==> config.mk <==
export PLATFORM = asap7
export DESIGN_NAME = switch_io_ctrl_flat
export DESIGN_NICKNAME = d
export VERILOG_FILES = /design/src/rtl/switch_io_ctrl_if.sv /design/src/rtl/switch_io_ctrl.sv /design/src/flat_wrapper.sv
export SDC_FILE = /design/constraint.sdc
export NUM_CORES = 1
export LEC_CHECK = 0
export BUFFER_PORTS_ARGS = -buffer_cell BUFx2_ASAP7_75t_R
export CAP_MARGIN = 20
export CORE_ASPECT_RATIO = 1.1
export CORE_UTILIZATION = 45
export CORNER = BC
export CTS_CLUSTER_DIAMETER = 25
export DETAILED_ROUTE_END_ITERATION = 7
export GPL_TIMING_DRIVEN = 0
export PLACE_DENSITY = 0.75
export SYNTH_ARGS = -nofsm -noshare
export SYNTH_HDL_FRONTEND = slang
export SYNTH_SLANG_ARGS = --single-unit
==> constraint.sdc <==
# times in ps, capacitances in fF
create_clock -name clk -period 680 [get_ports clk]
set_input_delay 102 -clock clk [delete_from_list [all_inputs] [get_ports clk]]
set_output_delay 102 -clock clk [all_outputs]
set_load 5 [all_outputs]
==> src/rtl/switch_io_ctrl_if.sv <==
// switch_io_ctrl_if: CPU IO read bus (strobe, address, registered read data).
interface switch_io_ctrl_if #(parameter int DATA_WIDTH = 32);
   logic                  SwitchCtrl;
   logic [31:0]           address;
   logic [DATA_WIDTH-1:0] data_IO_input;
   modport master (output SwitchCtrl, address, input data_IO_input);
   modport slave  (input SwitchCtrl, address, output data_IO_input);
endinterface

==> src/rtl/switch_io_ctrl.sv <==
// switch_io_ctrl: debounced switch/confirm-button IO port with pending flag, snapshot and registered reads.
module switch_io_ctrl #(
   parameter int          SW_WIDTH   = 16,
   parameter int          DATA_WIDTH = 32,
   parameter logic [31:0] BASE_ADDR  = 32'hFFFF_FFF0,
   parameter int          DEB_CYCLES = 20000
) (
   input  logic                clk,
   input  logic                rst,
   switch_io_ctrl_if.slave     bus,
   input  logic [SW_WIDTH-1:0] switch_input,
   input  logic                confirmation,
   output logic                confirm_pulse,
   output logic                confirm_pending
);
   localparam int CW = $clog2(DEB_CYCLES);
   localparam logic [CW-1:0] CMAX = CW'(DEB_CYCLES - 1);
   typedef enum logic [1:0] {IDLE, PRESS_WAIT, PRESSED, RELEASE_WAIT} state_t;
   state_t state_q, state_d;
   logic [SW_WIDTH-1:0] sw_s1_q, sw_s2_q, cand_q, stable_q, stable_d, snap_q, snap_d;
   logic [CW-1:0] dcnt_q, dcnt_d, ccnt_q, ccnt_d;
   logic cf_s1_q, cf_s2_q, pulse_q, pend_q, pend_d, accept, rd_en;
   logic [DATA_WIDTH-1:0] rd_q, rd_d, rd_val;
   logic [31:0] off;
   logic [7:0] top8;
   always_comb begin
      dcnt_d   = (sw_s2_q != cand_q) ? '0 : (dcnt_q == CMAX) ? dcnt_q : dcnt_q + 1'b1;
      stable_d = (sw_s2_q == cand_q && dcnt_q == CMAX) ? cand_q : stable_q;
   end
   // Button counter restarts on every state change; a pulse only on the PRESS_WAIT -> PRESSED edge.
   always_comb begin
      state_d = state_q;
      ccnt_d  = '0;
      accept  = 1'b0;
      case (state_q)
         IDLE:         if (cf_s2_q) state_d = PRESS_WAIT;
         PRESS_WAIT:   if (!cf_s2_q) state_d = IDLE;
                       else if (ccnt_q == CMAX) begin state_d = PRESSED; accept = 1'b1; end
                       else ccnt_d = ccnt_q + 1'b1;
         PRESSED:      if (!cf_s2_q) state_d = RELEASE_WAIT;
         RELEASE_WAIT: if (cf_s2_q) state_d = PRESSED;
                       else if (ccnt_q == CMAX) state_d = IDLE;
                       else ccnt_d = ccnt_q + 1'b1;
         default:      state_d = IDLE;
      endcase
   end
   always_comb begin
      off    = bus.address - BASE_ADDR;
      rd_en  = bus.SwitchCtrl && off < 32'd16;
      top8   = stable_q[SW_WIDTH-1 -: 8];
      rd_val = '0;
      case (off[3:0])
         4'h1: rd_val = DATA_WIDTH'(stable_q);
         4'h3: rd_val = {{(DATA_WIDTH-8){top8[7]}}, top8};
         4'h5: rd_val = DATA_WIDTH'(top8);
         4'h7: rd_val = DATA_WIDTH'(stable_q[2:0]);
         4'h9: rd_val = DATA_WIDTH'(stable_q[7:0]);
         4'hB: rd_val = DATA_WIDTH'(pend_q);
         4'hD: rd_val = DATA_WIDTH'(snap_q);
         default: rd_val = '0;
      endcase
      rd_d   = rd_en ? rd_val : rd_q;
      pend_d = accept | (pend_q & ~(rd_en && off[3:0] == 4'hB));
      snap_d = accept ? stable_q : snap_q;
   end
   always_ff @(posedge clk or negedge rst) begin
      if (!rst) begin
         sw_s1_q  <= '0;
         sw_s2_q  <= '0;
         cf_s1_q  <= 1'b0;
         cf_s2_q  <= 1'b0;
         cand_q   <= '0;
         dcnt_q   <= '0;
         stable_q <= '0;
         snap_q   <= '0;
         state_q  <= IDLE;
         ccnt_q   <= '0;
         pulse_q  <= 1'b0;
         pend_q   <= 1'b0;
         rd_q     <= '0;
      end else begin
         sw_s1_q  <= switch_input;
         sw_s2_q  <= sw_s1_q;
         cf_s1_q  <= confirmation;
         cf_s2_q  <= cf_s1_q;
         cand_q   <= sw_s2_q;
         dcnt_q   <= dcnt_d;
         stable_q <= stable_d;
         snap_q   <= snap_d;
         state_q  <= state_d;
         ccnt_q   <= ccnt_d;
         pulse_q  <= accept;
         pend_q   <= pend_d;
         rd_q     <= rd_d;
      end
   end
   assign bus.data_IO_input = rd_q;
   assign confirm_pulse     = pulse_q;
   assign confirm_pending   = pend_q;
endmodule

==> src/flat_wrapper.sv <==
// flat-port wrapper written by rule: the top's interface ports become plain ports
module switch_io_ctrl_flat 
#(
   parameter int          SW_WIDTH   = 16,
   parameter int          DATA_WIDTH = 32,
   parameter logic [31:0] BASE_ADDR  = 32'hFFFF_FFF0,
   parameter int          DEB_CYCLES = 20000
)
  (clk, rst, switch_input, confirmation, confirm_pulse, confirm_pending, bus_SwitchCtrl, bus_address, bus_data_IO_input);
  switch_io_ctrl_if #(.DATA_WIDTH(DATA_WIDTH)) bus_i ();
  input  logic clk;
  input  logic rst;
  input  logic [SW_WIDTH-1:0] switch_input;
  input  logic confirmation;
  output logic confirm_pulse;
  output logic confirm_pending;
  input wire logic [$bits(bus_i.SwitchCtrl)-1:0] bus_SwitchCtrl;
  input wire logic [$bits(bus_i.address)-1:0] bus_address;
  output wire logic [$bits(bus_i.data_IO_input)-1:0] bus_data_IO_input;
  assign bus_i.SwitchCtrl = bus_SwitchCtrl;
  assign bus_i.address = bus_address;
  assign bus_data_IO_input = bus_i.data_IO_input;
  switch_io_ctrl #(.SW_WIDTH(SW_WIDTH), .DATA_WIDTH(DATA_WIDTH), .BASE_ADDR(BASE_ADDR), .DEB_CYCLES(DEB_CYCLES)) u_core (.clk(clk), .rst(rst), .bus(bus_i), .switch_input(switch_input), .confirmation(confirmation), .confirm_pulse(confirm_pulse), .confirm_pending(confirm_pending));
endmodule
==> reports/qor.log, run 1 <==
[status] run status complete, no violations
[grt] M3 GRT Util 13.4%
[clock_network] setup bufs post-CTS 0
[power] total power per unit cell area 5100 nW/um^2
[timing] setup skew after layout 7.64 ps
[detailed_routing] DRC errors left 0
[place] cell area after placement 102 um^2
[synthesis] Synth Register Bits 133
[synthesis] count of mapped cells out of synthesis 533
[synthesis] asr flop ratio synth 100%
[clock_network] TritonCTS clock tree built
[synthesis] Mapped Area 85.9 um^2
[critical_path] setup slack on the worst flop-to-flop path 419 ps
[critical_path] arrival time at the worst endpoint 179 ps
[worst_hold_path] min-delay worst type reg -> reg
[clock_network] total number of H-tree levels 4
[grt] largest net degree at the start of global routing 62
[worst_hold_path] destination of the worst hold path u_core.sw_s2_q[13]$_DFF_PN0_
[grt] via count of the first global-routing pass 4886
[floorplan] Row Count 53
[clock_network] total CTS buffers 17
[timing] transition time of the tightest slew-check pin 88.1 ps
[finish] Non-Filler Cell Area, Final 107 um^2
[grt] GRT Total Usage 6.78%
[critical_path] worst r2r dst u_core.snap_q[6]$_DFFE_PN0P_
[finish] Core Util, Final 56.9%
[clock_network] clock sink count 133
[floorplan] initial cell density of the core 45.8%
[grt] M4 Track Usage GR 2.54%
[finish] layout overhead on the synthesized area 24.2%
[detailed_routing] routed length per instance 1.50 um
[critical_path] sort of element at the end of the critical path output port
[timing] highest clock rate 3560 MHz
[place] number of placed cells counting well taps 856
[timing] Final Max Slew Viols 0
[critical_path] Setup CP Type reg -> out
[critical_path] Setup crit start kind flip-flop
[detailed_routing] count of routing violations after the opening detailed-route iteration 143
[detailed_routing] final antenna-violating net count 0
[synthesis] Mean Syn Cell Area 0.161 um^2
[place] count of input and output buffers 83
[grt] wire length of the first global-routing pass 2200 um
[power] worst voltage drop across the vdd grid 1850 uV
[place] half-perimeter wire length after placement 1010 um
[floorplan] placeable core region 188 um^2
[worst_hold_path] hold path cells 1
[timing] Relative slew margins 72.5%
[synthesis] top_reg_cell synth DFFASRHQNx1_ASAP7_75t_R
[clock_network] Post-CTS Hold Fix Bufs 0
[timing] fraction of the cycle the final worst path needs 41.3%
[floorplan] die area 250 um^2
[finish] Post-layout nets 821
[detailed_routing] DR WL M4 135 um
[timing] number of failing setup endpoints in the final timing report 0
[clock_network] clock latency on the worst-skew pair 64 ps
[floorplan] die outline width 15.2 um
[synthesis] count of unique library cells instantiated by Yosys 28
[flow_run] reported max-cap violation count 0
[finish] Layout Cells excl Fill 887
[grt] GR Overflow Total 0
[grt] routing layer with the top usage in global route M2
[power] Power Total 0.544 mW
[finish] total inserted antenna cells 0
[clock_network] Clock Root Buffer BUFx4_ASAP7_75t_R
[finish] fraction of final layout cells with drive strength greater than 1 33.9%
[timing] unrepaired setup endpoints after global routing no
[detailed_routing] routed length on M3 646 um
[detailed_routing] Vias per Instance 5.85
[critical_path] Data required, critical path 578 ps
[detailed_routing] wire length reported by the detailed router 1330 um
[timing] clock period minus worst slack 281 ps
[clock_network] number of gates resized after CTS 0
[synthesis] sequential fraction of the synthesis area 58.7%
[clock_network] maximum clock insertion buffer count 2
[finish] Filler Cell Count 939
[critical_path] maximum fanout encountered on the critical timing path 17
[detailed_routing] M2 wire length 507 um
[detailed_routing] vias after detailed routing 5189
[synthesis] count of synthesis-stage warnings from yosys 1
[floorplan] vertical die dimension 16.5 um
[timing] Post-Route Setup TNS 0 ps
[critical_path] start of the worst register-to-register path u_core.ccnt_q[0]$_DFF_PN0_
[floorplan] number of primary I/O pins 86
[detailed_routing] DRT Pass-1 Iters 4
[clock_network] clock transition time at the flip-flop clock pins of the worst setup and hold paths 12 ps
[power] static leakage 54.0 nW
[timing] Fin. Hold Viols 0
[place] last weighted congestion value of the routability-driven placer 0.531
[worst_hold_path] origin of the worst min-delay path u_core.sw_s1_q[13]$_DFF_PN0_
[grt] M2 Usage GRT 15.0%
[critical_path] depth of the worst register-to-register path 7
## layout by cell type (no fill, tap or decap), drive strengths merged, types with 2 or more instances in the layout
cell	netlist	layout
OAI21	6	6
XOR2	21	21
OA211	12	12
AND4	7	7
NAND3	2	2
INV	100	110
OR5	9	9
OA21	49	49
NAND2	41	41
AND5	2	2
BUF	35	140
OR2	8	8
NOR2	6	6
TIEHI	1	133
AND2	13	13
XNOR2	3	3
AND3	21	21
OA222	7	7
AO21	2	2
OR3	11	11
DFFASRHQN	133	133
AOI21	12	12
OR4	31	31
## cells by family (layout without fill, tap and decap cells)
logic type | count (synthesis) | after routing | share of synthesized area (%)
xor gates and xnor gates | 24 | 24 | 4.48
other | 1 | 133 | 0.0509
and+or+nand+nor | 152 | 152 | 16.8
DFF | 133 | 133 | 58.7
buffers and inverters | 135 | 251 | 8.52
AOI/OAI and AO/OA | 88 | 88 | 11.5
## metrics by stage
stage          hold WS (ps)  worst slack, ps
3_5_place_dp           31.1              419
5_1_grt                29.2              390
4_1_cts                29.0              398
3_3_place_gp           31.0              415
6_report               28.2              399
2_1_floorplan          30.8              432
## Yosys cell counts (3+ instances only)
master | instances | area (um^2)
AND2x2_ASAP7_75t_R | 13 | 1.14
AND3x1_ASAP7_75t_R | 21 | 1.84
AND4x1_ASAP7_75t_R | 7 | 0.714
AOI21x1_ASAP7_75t_R | 12 | 1.40
BUFx2_ASAP7_75t_R | 28 | 2.04
BUFx3_ASAP7_75t_R | 4 | 0.350
DFFASRHQNx1_ASAP7_75t_R | 133 | 50.4
INVx1_ASAP7_75t_R | 100 | 4.37
NAND2x1_ASAP7_75t_R | 41 | 3.59
NOR2x1_ASAP7_75t_R | 6 | 0.525
OA211x2_ASAP7_75t_R | 12 | 1.40
OA21x2_ASAP7_75t_R | 49 | 5.00
OA222x2_ASAP7_75t_R | 7 | 1.22
OAI21x1_ASAP7_75t_R | 6 | 0.700
OR2x2_ASAP7_75t_R | 8 | 0.700
OR3x1_ASAP7_75t_R | 11 | 0.962
OR4x1_ASAP7_75t_R | 31 | 3.16
OR5x1_ASAP7_75t_R | 8 | 0.933
XNOR2x2_ASAP7_75t_R | 3 | 0.481
XOR2x2_ASAP7_75t_R | 21 | 3.37
## worst max-delay path: stages, from the launching register on
cell and delay (ps):
DFFASRHQNx1_ASAP7_75t_R 39, INVx1_ASAP7_75t_R 34, BUFx2_ASAP7_75t_R 23, BUFx2_ASAP7_75t_R 19
## area by class of cell
class                      count  area, um^2  area share, %
tie                          133        5.82           5.45
tap                          106        3.09           2.89
multi-input combinational    264        28.2           26.4
buffer                        35        2.95           2.76
timing repair buffer          85        6.71           6.28
sequential                   133        50.4           47.2
clock inverter                11        1.25           1.17
inverter                     100        4.37           4.10
clock buffer                  20        4.01           3.76
## state kept, by name (all words and copies together), names as in the netlist, 2 cells and up
signal,cells
u_core.dcnt_q,15
u_core.sw_s1_q,16
u_core.bus.data_IO_input,17
u_core.snap_q,16
u_core.ccnt_q,15
u_core.stable_q,16
u_core.state_q,2
u_core.sw_s2_q,16
u_core.cand_q,16
## report_power, final
group          switching (mW)  internal [mW]
registers             0.00382          0.202
clock network           0.127          0.176
logic                  0.0206         0.0146
## routing by layer
layer	up-vias	share of wire [%]
M5	0	2.9
M7	-	0
M2	2836	38
M6	0	0
M4	33	10
M1	2077	-
M3	243	49
## how the worst max path moves through the flow
stage                                                  start                                 endpoint  slack [ps]  depth (start not counted)
global placement                                         rst               u_core.ccnt_q[7]$_DFF_PN0_         415                          1
finish              u_core.bus.data_IO_input[30]$_DFFE_PN0P_                    bus_data_IO_input[20]         399                          3
global route        u_core.bus.data_IO_input[30]$_DFFE_PN0P_                    bus_data_IO_input[18]         390                          3
CTS                 u_core.bus.data_IO_input[30]$_DFFE_PN0P_                    bus_data_IO_input[18]         398                          3
detailed placement                           bus_address[21]  u_core.bus.data_IO_input[5]$_DFFE_PN0P_         419                          6
floorplan                                     bus_address[1]  u_core.bus.data_IO_input[0]$_DFFE_PN0P_         432                          6
(Power assumes the default switching activity.)
==> inputs of run 2 (changes only) <==
- clock period: 680 -> 280 ps (I/O delays scaled with it)
==> run 2 against run 1 <==
  * Clock power grew 140%
  * Sequential power grew 140%
  * Largest cell class unchanged
  * Via count increased by 4.5%
  * Sequential share of layout area shrank 1.6 points
  * Largest power group unchanged
==> reports/qor.log, run 2 (same netlist as run 1, synthesis figures left out) <==
[grt] GR Overflow Total 0 [unchanged]
[grt] via count of the first global-routing pass 5173 [was 4886]
[grt] largest net degree at the start of global routing 62 [unchanged]
[timing] unrepaired setup endpoints after global routing no [unchanged]
[power] worst voltage drop across the vdd grid 4530 uV [was 1850 uV]
[critical_path] maximum fanout encountered on the critical timing path 10 [was 17]
[finish] total inserted antenna cells 0 [unchanged]
[place] half-perimeter wire length after placement 1010 um [unchanged]
[worst_hold_path] min-delay worst type in -> async [was reg -> reg]
[floorplan] die outline width 15.2 um [unchanged]
[critical_path] setup slack on the worst flop-to-flop path 20 ps [was 419 ps]
[critical_path] Data required, critical path 326 ps [was 578 ps]
[detailed_routing] routed length per instance 1.48 um [was 1.50 um]
[clock_network] TritonCTS clock tree built [unchanged]
[critical_path] Setup CP Type reg -> reg [was reg -> out]
[detailed_routing] Vias per Instance 5.77 [was 5.85]
[status] run status complete, no violations [unchanged]
[detailed_routing] M2 wire length 523 um [was 507 um]
[floorplan] number of primary I/O pins 86 [unchanged]
[finish] Non-Filler Cell Area, Final 111 um^2 [was 107 um^2]
[clock_network] number of gates resized after CTS 0 [unchanged]
[timing] fraction of the cycle the final worst path needs 93.0%
[floorplan] die area 250 um^2 [unchanged]
[clock_network] clock latency on the worst-skew pair 64 ps [about the same]
[timing] number of failing setup endpoints in the final timing report 0 [unchanged]
[place] Placement Setup Slack 22.2 ps [was 419 ps]
[finish] layout overhead on the synthesized area 28.7% [was 24.2%]
[detailed_routing] DRT Pass-1 Iters 4 [unchanged]
[floorplan] Row Count 53 [unchanged]
[clock_network] total number of H-tree levels 4 [unchanged]
[detailed_routing] routed length on M3 689 um [was 646 um]
[place] last weighted congestion value of the routability-driven placer 0.531 [unchanged]
[flow_run] reported max-cap violation count 0 [unchanged]
[detailed_routing] DRC errors left 0 [unchanged]
[detailed_routing] Top Layer Used M5 [unchanged]
[timing] Relative slew margins 77.5% [was 72.5%]
[finish] flip-flop count of the largest register, all copies and words added 17 [unchanged]
[finish] Core Util, Final 58.9% [was 56.9%]
[floorplan] initial cell density of the core 45.8% [unchanged]
[timing] highest clock rate 3840 MHz
[detailed_routing] count of routing violations after the opening detailed-route iteration 165 [was 143]
[power] total power per unit cell area 12100 nW/um^2 [was 5100 nW/um^2]
[power] static leakage 56.3 nW [was 54.0 nW]
[critical_path] sort of element at the end of the critical path flip-flop [was output port]
[timing] Setup WS post-layout 19.5 ps [was 399 ps]
[timing] Final Max Slew Viols 0 [unchanged]
[detailed_routing] DR WL M4 135 um [unchanged]
[detailed_routing] final antenna-violating net count 0 [unchanged]
[place] count of input and output buffers 83 [unchanged]
[finish] fraction of final layout cells with drive strength greater than 1 38.1% [was 33.9%]
[floorplan] placeable core region 188 um^2 [unchanged]
[finish] highest-count cells in the layout ignoring fill and taps 163 x BUFx2_ASAP7_75t_R, 133 x DFFASRHQNx1_ASAP7_75t_R, 133 x TIEHIx1_ASAP7_75t_R [was 133 x DFFASRHQNx1_ASAP7_75t_R, 133 x TIEHIx1_ASAP7_75t_R, 110 x BUFx2_ASAP7_75t_R]
[finish] Post-layout nets 874 [was 821]
[critical_path] arrival time at the worst endpoint 307 ps [was 179 ps]
[clock_network] total CTS buffers 17 [unchanged]
[place] cell area after placement 102 um^2 [unchanged]
[timing] worst hold slack 3.09 ps [was 28.2 ps]
[finish] most common cell after layout, fill and taps aside BUFx2_ASAP7_75t_R
[timing] clock period minus worst slack 260 ps
[timing] Fin. Hold Viols 0 [unchanged]
[floorplan] vertical die dimension 16.5 um [unchanged]
[clock_network] clock transition time at the flip-flop clock pins of the worst setup and hold paths 12 ps [about the same]
[timing] setup skew after layout 7.64 ps [about the same]
[clock_network] Clock Root Buffer BUFx4_ASAP7_75t_R [unchanged]
[detailed_routing] wire length reported by the detailed router 1390 um [was 1330 um]
[critical_path] Setup crit start kind flip-flop [unchanged]
[grt] wire length of the first global-routing pass 2320 um [was 2200 um]
[clock_network] maximum clock insertion buffer count 2 [unchanged]
[timing] Post-Route Setup TNS 0 ps [unchanged]
[critical_path] depth of the worst register-to-register path 7 [unchanged]
[grt] GRT Total Usage 7.12% [was 6.78%]
[timing] transition time of the tightest slew-check pin 72.1 ps [was 88.1 ps]
[finish] Filler Cell Count 928 [was 939]
[detailed_routing] vias after detailed routing 5425 [was 5189]
[clock_network] clock sink count 133 [unchanged]
run 2: cell count changes in the layout (fill, tap and decap cells not counted), sizes merged:
| cell | change |
|---|---|
| BUF | +53 |
run 2: what timing repair did:
item / in CTS / in global routing
hold buffers: 52 / 1
setup buffers: 0 / 0
endpoints found under the hold margin: 28 / 1
run 2: layer usage:
metal | track usage (%) | vias up
M7 | 0 | -
M6 | 0 | 0
M5 | 2.54 | 0
M4 | 2.52 | 31
M3 | 14.4 | 246
M2 | 15.6 | 2965
M1 | - | 2183
run 2: worst paths after layout:
kind / startpoint / to
hold / removal: rst / u_core.cand_q[9]$_DFF_PN0_
setup reg to reg: u_core.ccnt_q[0]$_DFF_PN0_ / u_core.snap_q[12]$_DFFE_PN0P_
setup / recovery: u_core.ccnt_q[0]$_DFF_PN0_ / u_core.snap_q[12]$_DFFE_PN0P_
min in group clk: switch_input[12] / u_core.sw_s1_q[12]$_DFF_PN0_
hold reg to reg: u_core.sw_s1_q[13]$_DFF_PN0_ / u_core.sw_s2_q[13]$_DFF_PN0_
max in group asynchronous: rst / u_core.snap_q[3]$_DFFE_PN0P_
run 2: power breakdown:
group	internal [mW]	switching (mW)	total (mW)
Sequential	0.490	0.00933	0.499
Combinational	0.0477	0.0541	0.102
Clock	0.428	0.309	0.737
Total	0.966	0.373	1.34
run 2: through the flow:
stage,cells,power (mW)
after detailed placement,856,0.595
after global routing,940,1.38
final,940,1.34
after global placement,854,0.592
after CTS,939,1.35
after floorplan,665,0.558
run 2: worst max-delay path: stages (launching register included):
cell and delay (ps):
DFFASRHQNx1_ASAP7_75t_R 54, OR5x2_ASAP7_75t_R 51, OR5x1_ASAP7_75t_R 41, OR5x1_ASAP7_75t_R 37
BUFx6f_ASAP7_75t_R 18, BUFx6f_ASAP7_75t_R 16, NAND2x1_ASAP7_75t_R 9, OA21x2_ASAP7_75t_R 16
run 2: layout make-up:
cell class / count / area (um^2) / share of cell area [%]
Sequential cell: 133 / 50.4 / 45.6
Tap cell: 106 / 3.09 / 2.79
Clock inverter: 11 / 1.25 / 1.13
Timing Repair Buffer: 138 / 10.6 / 9.55
Buffer: 35 / 2.95 / 2.66
Tie cell: 133 / 5.82 / 5.26
Inverter: 100 / 4.37 / 3.95
Multi-Input combinational cell: 264 / 28.2 / 25.4
Clock buffer: 20 / 4.01 / 3.62
==> inputs of run 3 (changes only) <==
- ABC_AREA: unset -> 1
- PLACE_DENSITY: 0.75 -> 0.74
==> run 3 against run 2 <==
  * Core utilization shrank 2.6 points
  * Hold slack gained 0.73 ps
  * Area after synthesis increased by 29%
  * Maximum frequency is 15% higher
  * Combinational power is 42% higher
  * Cell area up 23%
  * Non-clock buffer count down 2
  * Clock power grew 4.5%
  * Critical endpoint is now bus_data_IO_input[29]
==> reports/qor.log, run 3 <==
[floorplan] Row Count 60 [was 53]
[critical_path] arrival time at the worst endpoint 185 ps [was 307 ps]
[worst_hold_path] min-delay worst type in -> reg [was in -> async]
[synthesis] library cell with the largest summed area after synthesis DFFASRHQNx1_ASAP7_75t_R [unchanged]
[clock_network] clock latency on the worst-skew pair 62 ps [was 64 ps]
[floorplan] placeable core region 242 um^2 [was 188 um^2]
[grt] via count of the first global-routing pass 6245 [was 5173]
[clock_network] Clock Root Buffer BUFx4_ASAP7_75t_R [unchanged]
[timing] unrepaired setup endpoints after global routing no [unchanged]
[place] count of input and output buffers 85 [was 83]
[finish] highest-count cells in the layout ignoring fill and taps 153 x BUFx2_ASAP7_75t_R, 143 x INVx1_ASAP7_75t_R, 133 x DFFASRHQNx1_ASAP7_75t_R, 133 x TIEHIx1_ASAP7_75t_R, 92 x NOR2x1_ASAP7_75t_R [was 163 x BUFx2_ASAP7_75t_R, 133 x DFFASRHQNx1_ASAP7_75t_R, 133 x TIEHIx1_ASAP7_75t_R]
[finish] Post-layout nets 1088 [was 874]
[timing] Relative slew margins 71.3% [was 77.5%]
[synthesis] count of mapped cells out of synthesis 747 [was 533]
[timing] Final Max Slew Viols 0 [unchanged]
[floorplan] initial cell density of the core 45.9% [was 45.8%]
[synthesis] Synth area leaders DFFASRHQNx1_ASAP7_75t_R 45%, NOR2x1_ASAP7_75t_R 7.2%, NAND2x1_ASAP7_75t_R 6.1% [was DFFASRHQNx1_ASAP7_75t_R 59%, OA21x2_ASAP7_75t_R 5.8%, INVx1_ASAP7_75t_R 5.1%]
[detailed_routing] DRC errors left 0 [unchanged]
[finish] Filler Cell Count 1206 [was 928]
[critical_path] start of the worst register-to-register path u_core.dcnt_q[6]$_DFFE_PN0P_ [was u_core.ccnt_q[0]$_DFF_PN0_]
[floorplan] die area 314 um^2 [was 250 um^2]
[timing] highest clock rate 4400 MHz [was 3840 MHz]
[synthesis] top_reg_cell synth DFFASRHQNx1_ASAP7_75t_R [unchanged]
[clock_network] total CTS buffers 17 [unchanged]
[place] half-perimeter wire length after placement 1250 um [was 1010 um]
[detailed_routing] DRT Pass-1 Iters 4 [unchanged]
[power] total power per unit cell area 10400 nW/um^2 [was 12100 nW/um^2]
[critical_path] maximum fanout encountered on the critical timing path 16 [was 10]
[synthesis] Mapped Area 111 um^2 [was 85.9 um^2]
[timing] transition time of the tightest slew-check pin 91.9 ps [was 72.1 ps]
[clock_network] clock transition time at the flip-flop clock pins of the worst setup and hold paths 12 ps [about the same]
[critical_path] Setup CP Type reg -> out [was reg -> reg]
[detailed_routing] wire length reported by the detailed router 1640 um [was 1390 um]
[critical_path] launch point of the critical path u_core.bus.data_IO_input[30]$_DFFE_PN0P_ [was u_core.ccnt_q[0]$_DFF_PN0_]
[grt] largest net degree at the start of global routing 55 [was 62]
[synthesis] sequential fraction of the synthesis area 45.3% [was 58.7%]
[finish] most common cell after layout, fill and taps aside BUFx2_ASAP7_75t_R [unchanged]
[grt] wire length of the first global-routing pass 2790 um [was 2320 um]
[floorplan] vertical die dimension 18.5 um [was 16.5 um]
[critical_path] Data required, critical path 238 ps [was 326 ps]
[flow_run] reported max-cap violation count 0 [unchanged]
[timing] Fin. Hold Viols 0 [unchanged]
[timing] clock period minus worst slack 227 ps [was 260 ps]
[finish] flip-flop count of the largest register, all copies and words added 17 [unchanged]
[synthesis] top-count cell post-synth INVx1_ASAP7_75t_R [was DFFASRHQNx1_ASAP7_75t_R]
[detailed_routing] vias after detailed routing 6454 [was 5425]
[synthesis] fraction of synthesized cell area taken by the top area cell type 45.3% [was 58.7%]
[critical_path] Setup crit start kind flip-flop [unchanged]
[detailed_routing] count of routing violations after the opening detailed-route iteration 92 [was 165]
[detailed_routing] routed length on M3 829 um [was 689 um]
[detailed_routing] DR WL M4 136 um [was 135 um]
[clock_network] total number of H-tree levels 4 [unchanged]
[timing] number of failing setup endpoints in the final timing report 0 [unchanged]
[clock_network] clock sink count 133 [unchanged]
[detailed_routing] routed length per instance 1.40 um [was 1.48 um]
[floorplan] number of primary I/O pins 86 [unchanged]
[grt] GRT Total Usage 6.72% [was 7.12%]
[power] static leakage 71.1 nW [was 56.3 nW]
[timing] setup skew after layout 4.68 ps [was 7.64 ps]
[timing] fraction of the cycle the final worst path needs 81.2% [was 93.0%]
[clock_network] setup bufs post-CTS 0 [unchanged]
[detailed_routing] final antenna-violating net count 0 [unchanged]
[critical_path] sort of element at the end of the critical path output port [was flip-flop]
[place] last weighted congestion value of the routability-driven placer 0.531 [about the same]
[finish] total inserted antenna cells 0 [unchanged]
[power] worst voltage drop across the vdd grid 4240 uV [was 4530 uV]
[detailed_routing] Vias per Instance 5.52 [was 5.77]
[synthesis] Mean Syn Cell Area 0.149 um^2 [was 0.161 um^2]
[synthesis] count of synthesis-stage warnings from yosys 1 [unchanged]
[synthesis] Synth Register Bits 133 [unchanged]
[clock_network] TritonCTS clock tree built [unchanged]
[detailed_routing] M2 wire length 643 um [was 523 um]
[synthesis] count of unique library cells instantiated by Yosys 32 [was 28]
[status] run status complete, no violations [unchanged]
[synthesis] asr flop ratio synth 100% [unchanged]
[finish] fraction of final layout cells with drive strength greater than 1 29.7% [was 38.1%]
[grt] GR Overflow Total 0 [unchanged]
[finish] layout overhead on the synthesized area 22.6% [was 28.7%]
[timing] worst hold slack 3.82 ps [was 3.09 ps]
[floorplan] die outline width 17.0 um [was 15.2 um]
[clock_network] maximum clock insertion buffer count 2 [unchanged]
[synthesis] leading cell types by count after synthesis 143 x INVx1_ASAP7_75t_R, 133 x DFFASRHQNx1_ASAP7_75t_R, 92 x NOR2x1_ASAP7_75t_R, 77 x NAND2x1_ASAP7_75t_R, 32 x AOI21x1_ASAP7_75t_R [was 133 x DFFASRHQNx1_ASAP7_75t_R, 100 x INVx1_ASAP7_75t_R, 49 x OA21x2_ASAP7_75t_R, 41 x NAND2x1_ASAP7_75t_R, 31 x OR4x1_ASAP7_75t_R]
[timing] Post-Route Setup TNS 0 ps [unchanged]
[worst_hold_path] origin of the worst min-delay path switch_input[6]
==> run 3: cell types whose count changed after synthesis, sizes merged, moves of 12 or more <==
cell / delta
AOI21: +20
NOR3: +30
INV: +49
AND2: +18
OAI21: +15
NAND3: +33
XNOR2: +14
OA211: -12
OR4: -26
OA21: -46
NAND2: +52
NOR2: +95
==> run 3: worst paths after layout <==
path                                                    end  slack, ps  depth (start not counted)
max reg2reg                 u_core.stable_q[15]$_DFFE_PN0P_         72                          8
max                                   bus_data_IO_input[29]         53                          3
max in group asynchronous  u_core.confirm_pending$_DFF_PN0_        197                          4
min reg2reg                        u_core.cf_s2_q$_DFF_PN0_         28                          1
min in group asynchronous      u_core.dcnt_q[8]$_DFFE_PN0P_         11                          3
min                             u_core.sw_s1_q[6]$_DFF_PN0_          4                          3
==> run 3: area by class of cell <==
type	count	area [um^2]	share of cell area [%]
plain buffers	33	3.75	2.75
clock buffers	23	4.55	3.34
clock inverters	9	0.773	0.567
inverters	149	6.63	4.87
multi-input cells	431	50.3	36.9
flip-flops and latches	133	50.4	37.0
well taps	120	3.50	2.57
tie cells	133	5.82	4.27
repair buffers	138	10.6	7.75
==> run 3: through the flow <==
stage               instances  total power, mW  utilization, %  setup WS (ps)  instance area, um^2
detailed placement       1086            0.648            52.5           77.3                  127
global placement         1084            0.644            52.3           65.3                  127
floorplan                 879            0.605               -           89.8                  117
global route             1169             1.47            56.3           42.1                  136
CTS                      1158             1.43            55.9           50.5                  136
finish                   1169             1.42            56.3           52.8                  136
==> run 3: critical path, cell delays in order, from the launching register on <==
cell	delay, ps
DFFASRHQNx1_ASAP7_75t_R	45
INVx1_ASAP7_75t_R	36
BUFx2_ASAP7_75t_R	23
BUFx2_ASAP7_75t_R	19
==> run 3: logic make-up after synthesis <==
family	share of synthesized area (%)
simple gates	32.7
buf+inv	9.34
flops	45.3
compound gates	7.72
xor+xnor	4.90
other cells	0.0393
==> run 3: report_power, final <==
| part | leakage [nW] | switching (mW) | internal [mW] |
|---|---|---|---|
| Combinational | 51.5 | 0.0793 | 0.0653 |
| Sequential | 14.7 | 0.0127 | 0.495 |
| Clock | 4.89 | 0.299 | 0.471 |
| Total | 71.1 | 0.391 | 1.03 |
==> run 3: routing by layer <==
layer | share of wire [%] | track usage, % | up-vias
M6 | 0 | 0 | 0
M1 | - | - | 2706
M7 | 0 | 0 | -
M5 | 1.9 | 1.90 | 0
M4 | 8.3 | 2.38 | 28
M2 | 39 | 14.9 | 3528
M3 | 51 | 13.8 | 192
==> run 3: repair_timing <==
item                                    in CTS  in global routing
hold buffers                                40                 11
hold endpoints to repair                    46                 11
resized for setup                            0                  0
endpoints found under the setup margin       0                  0
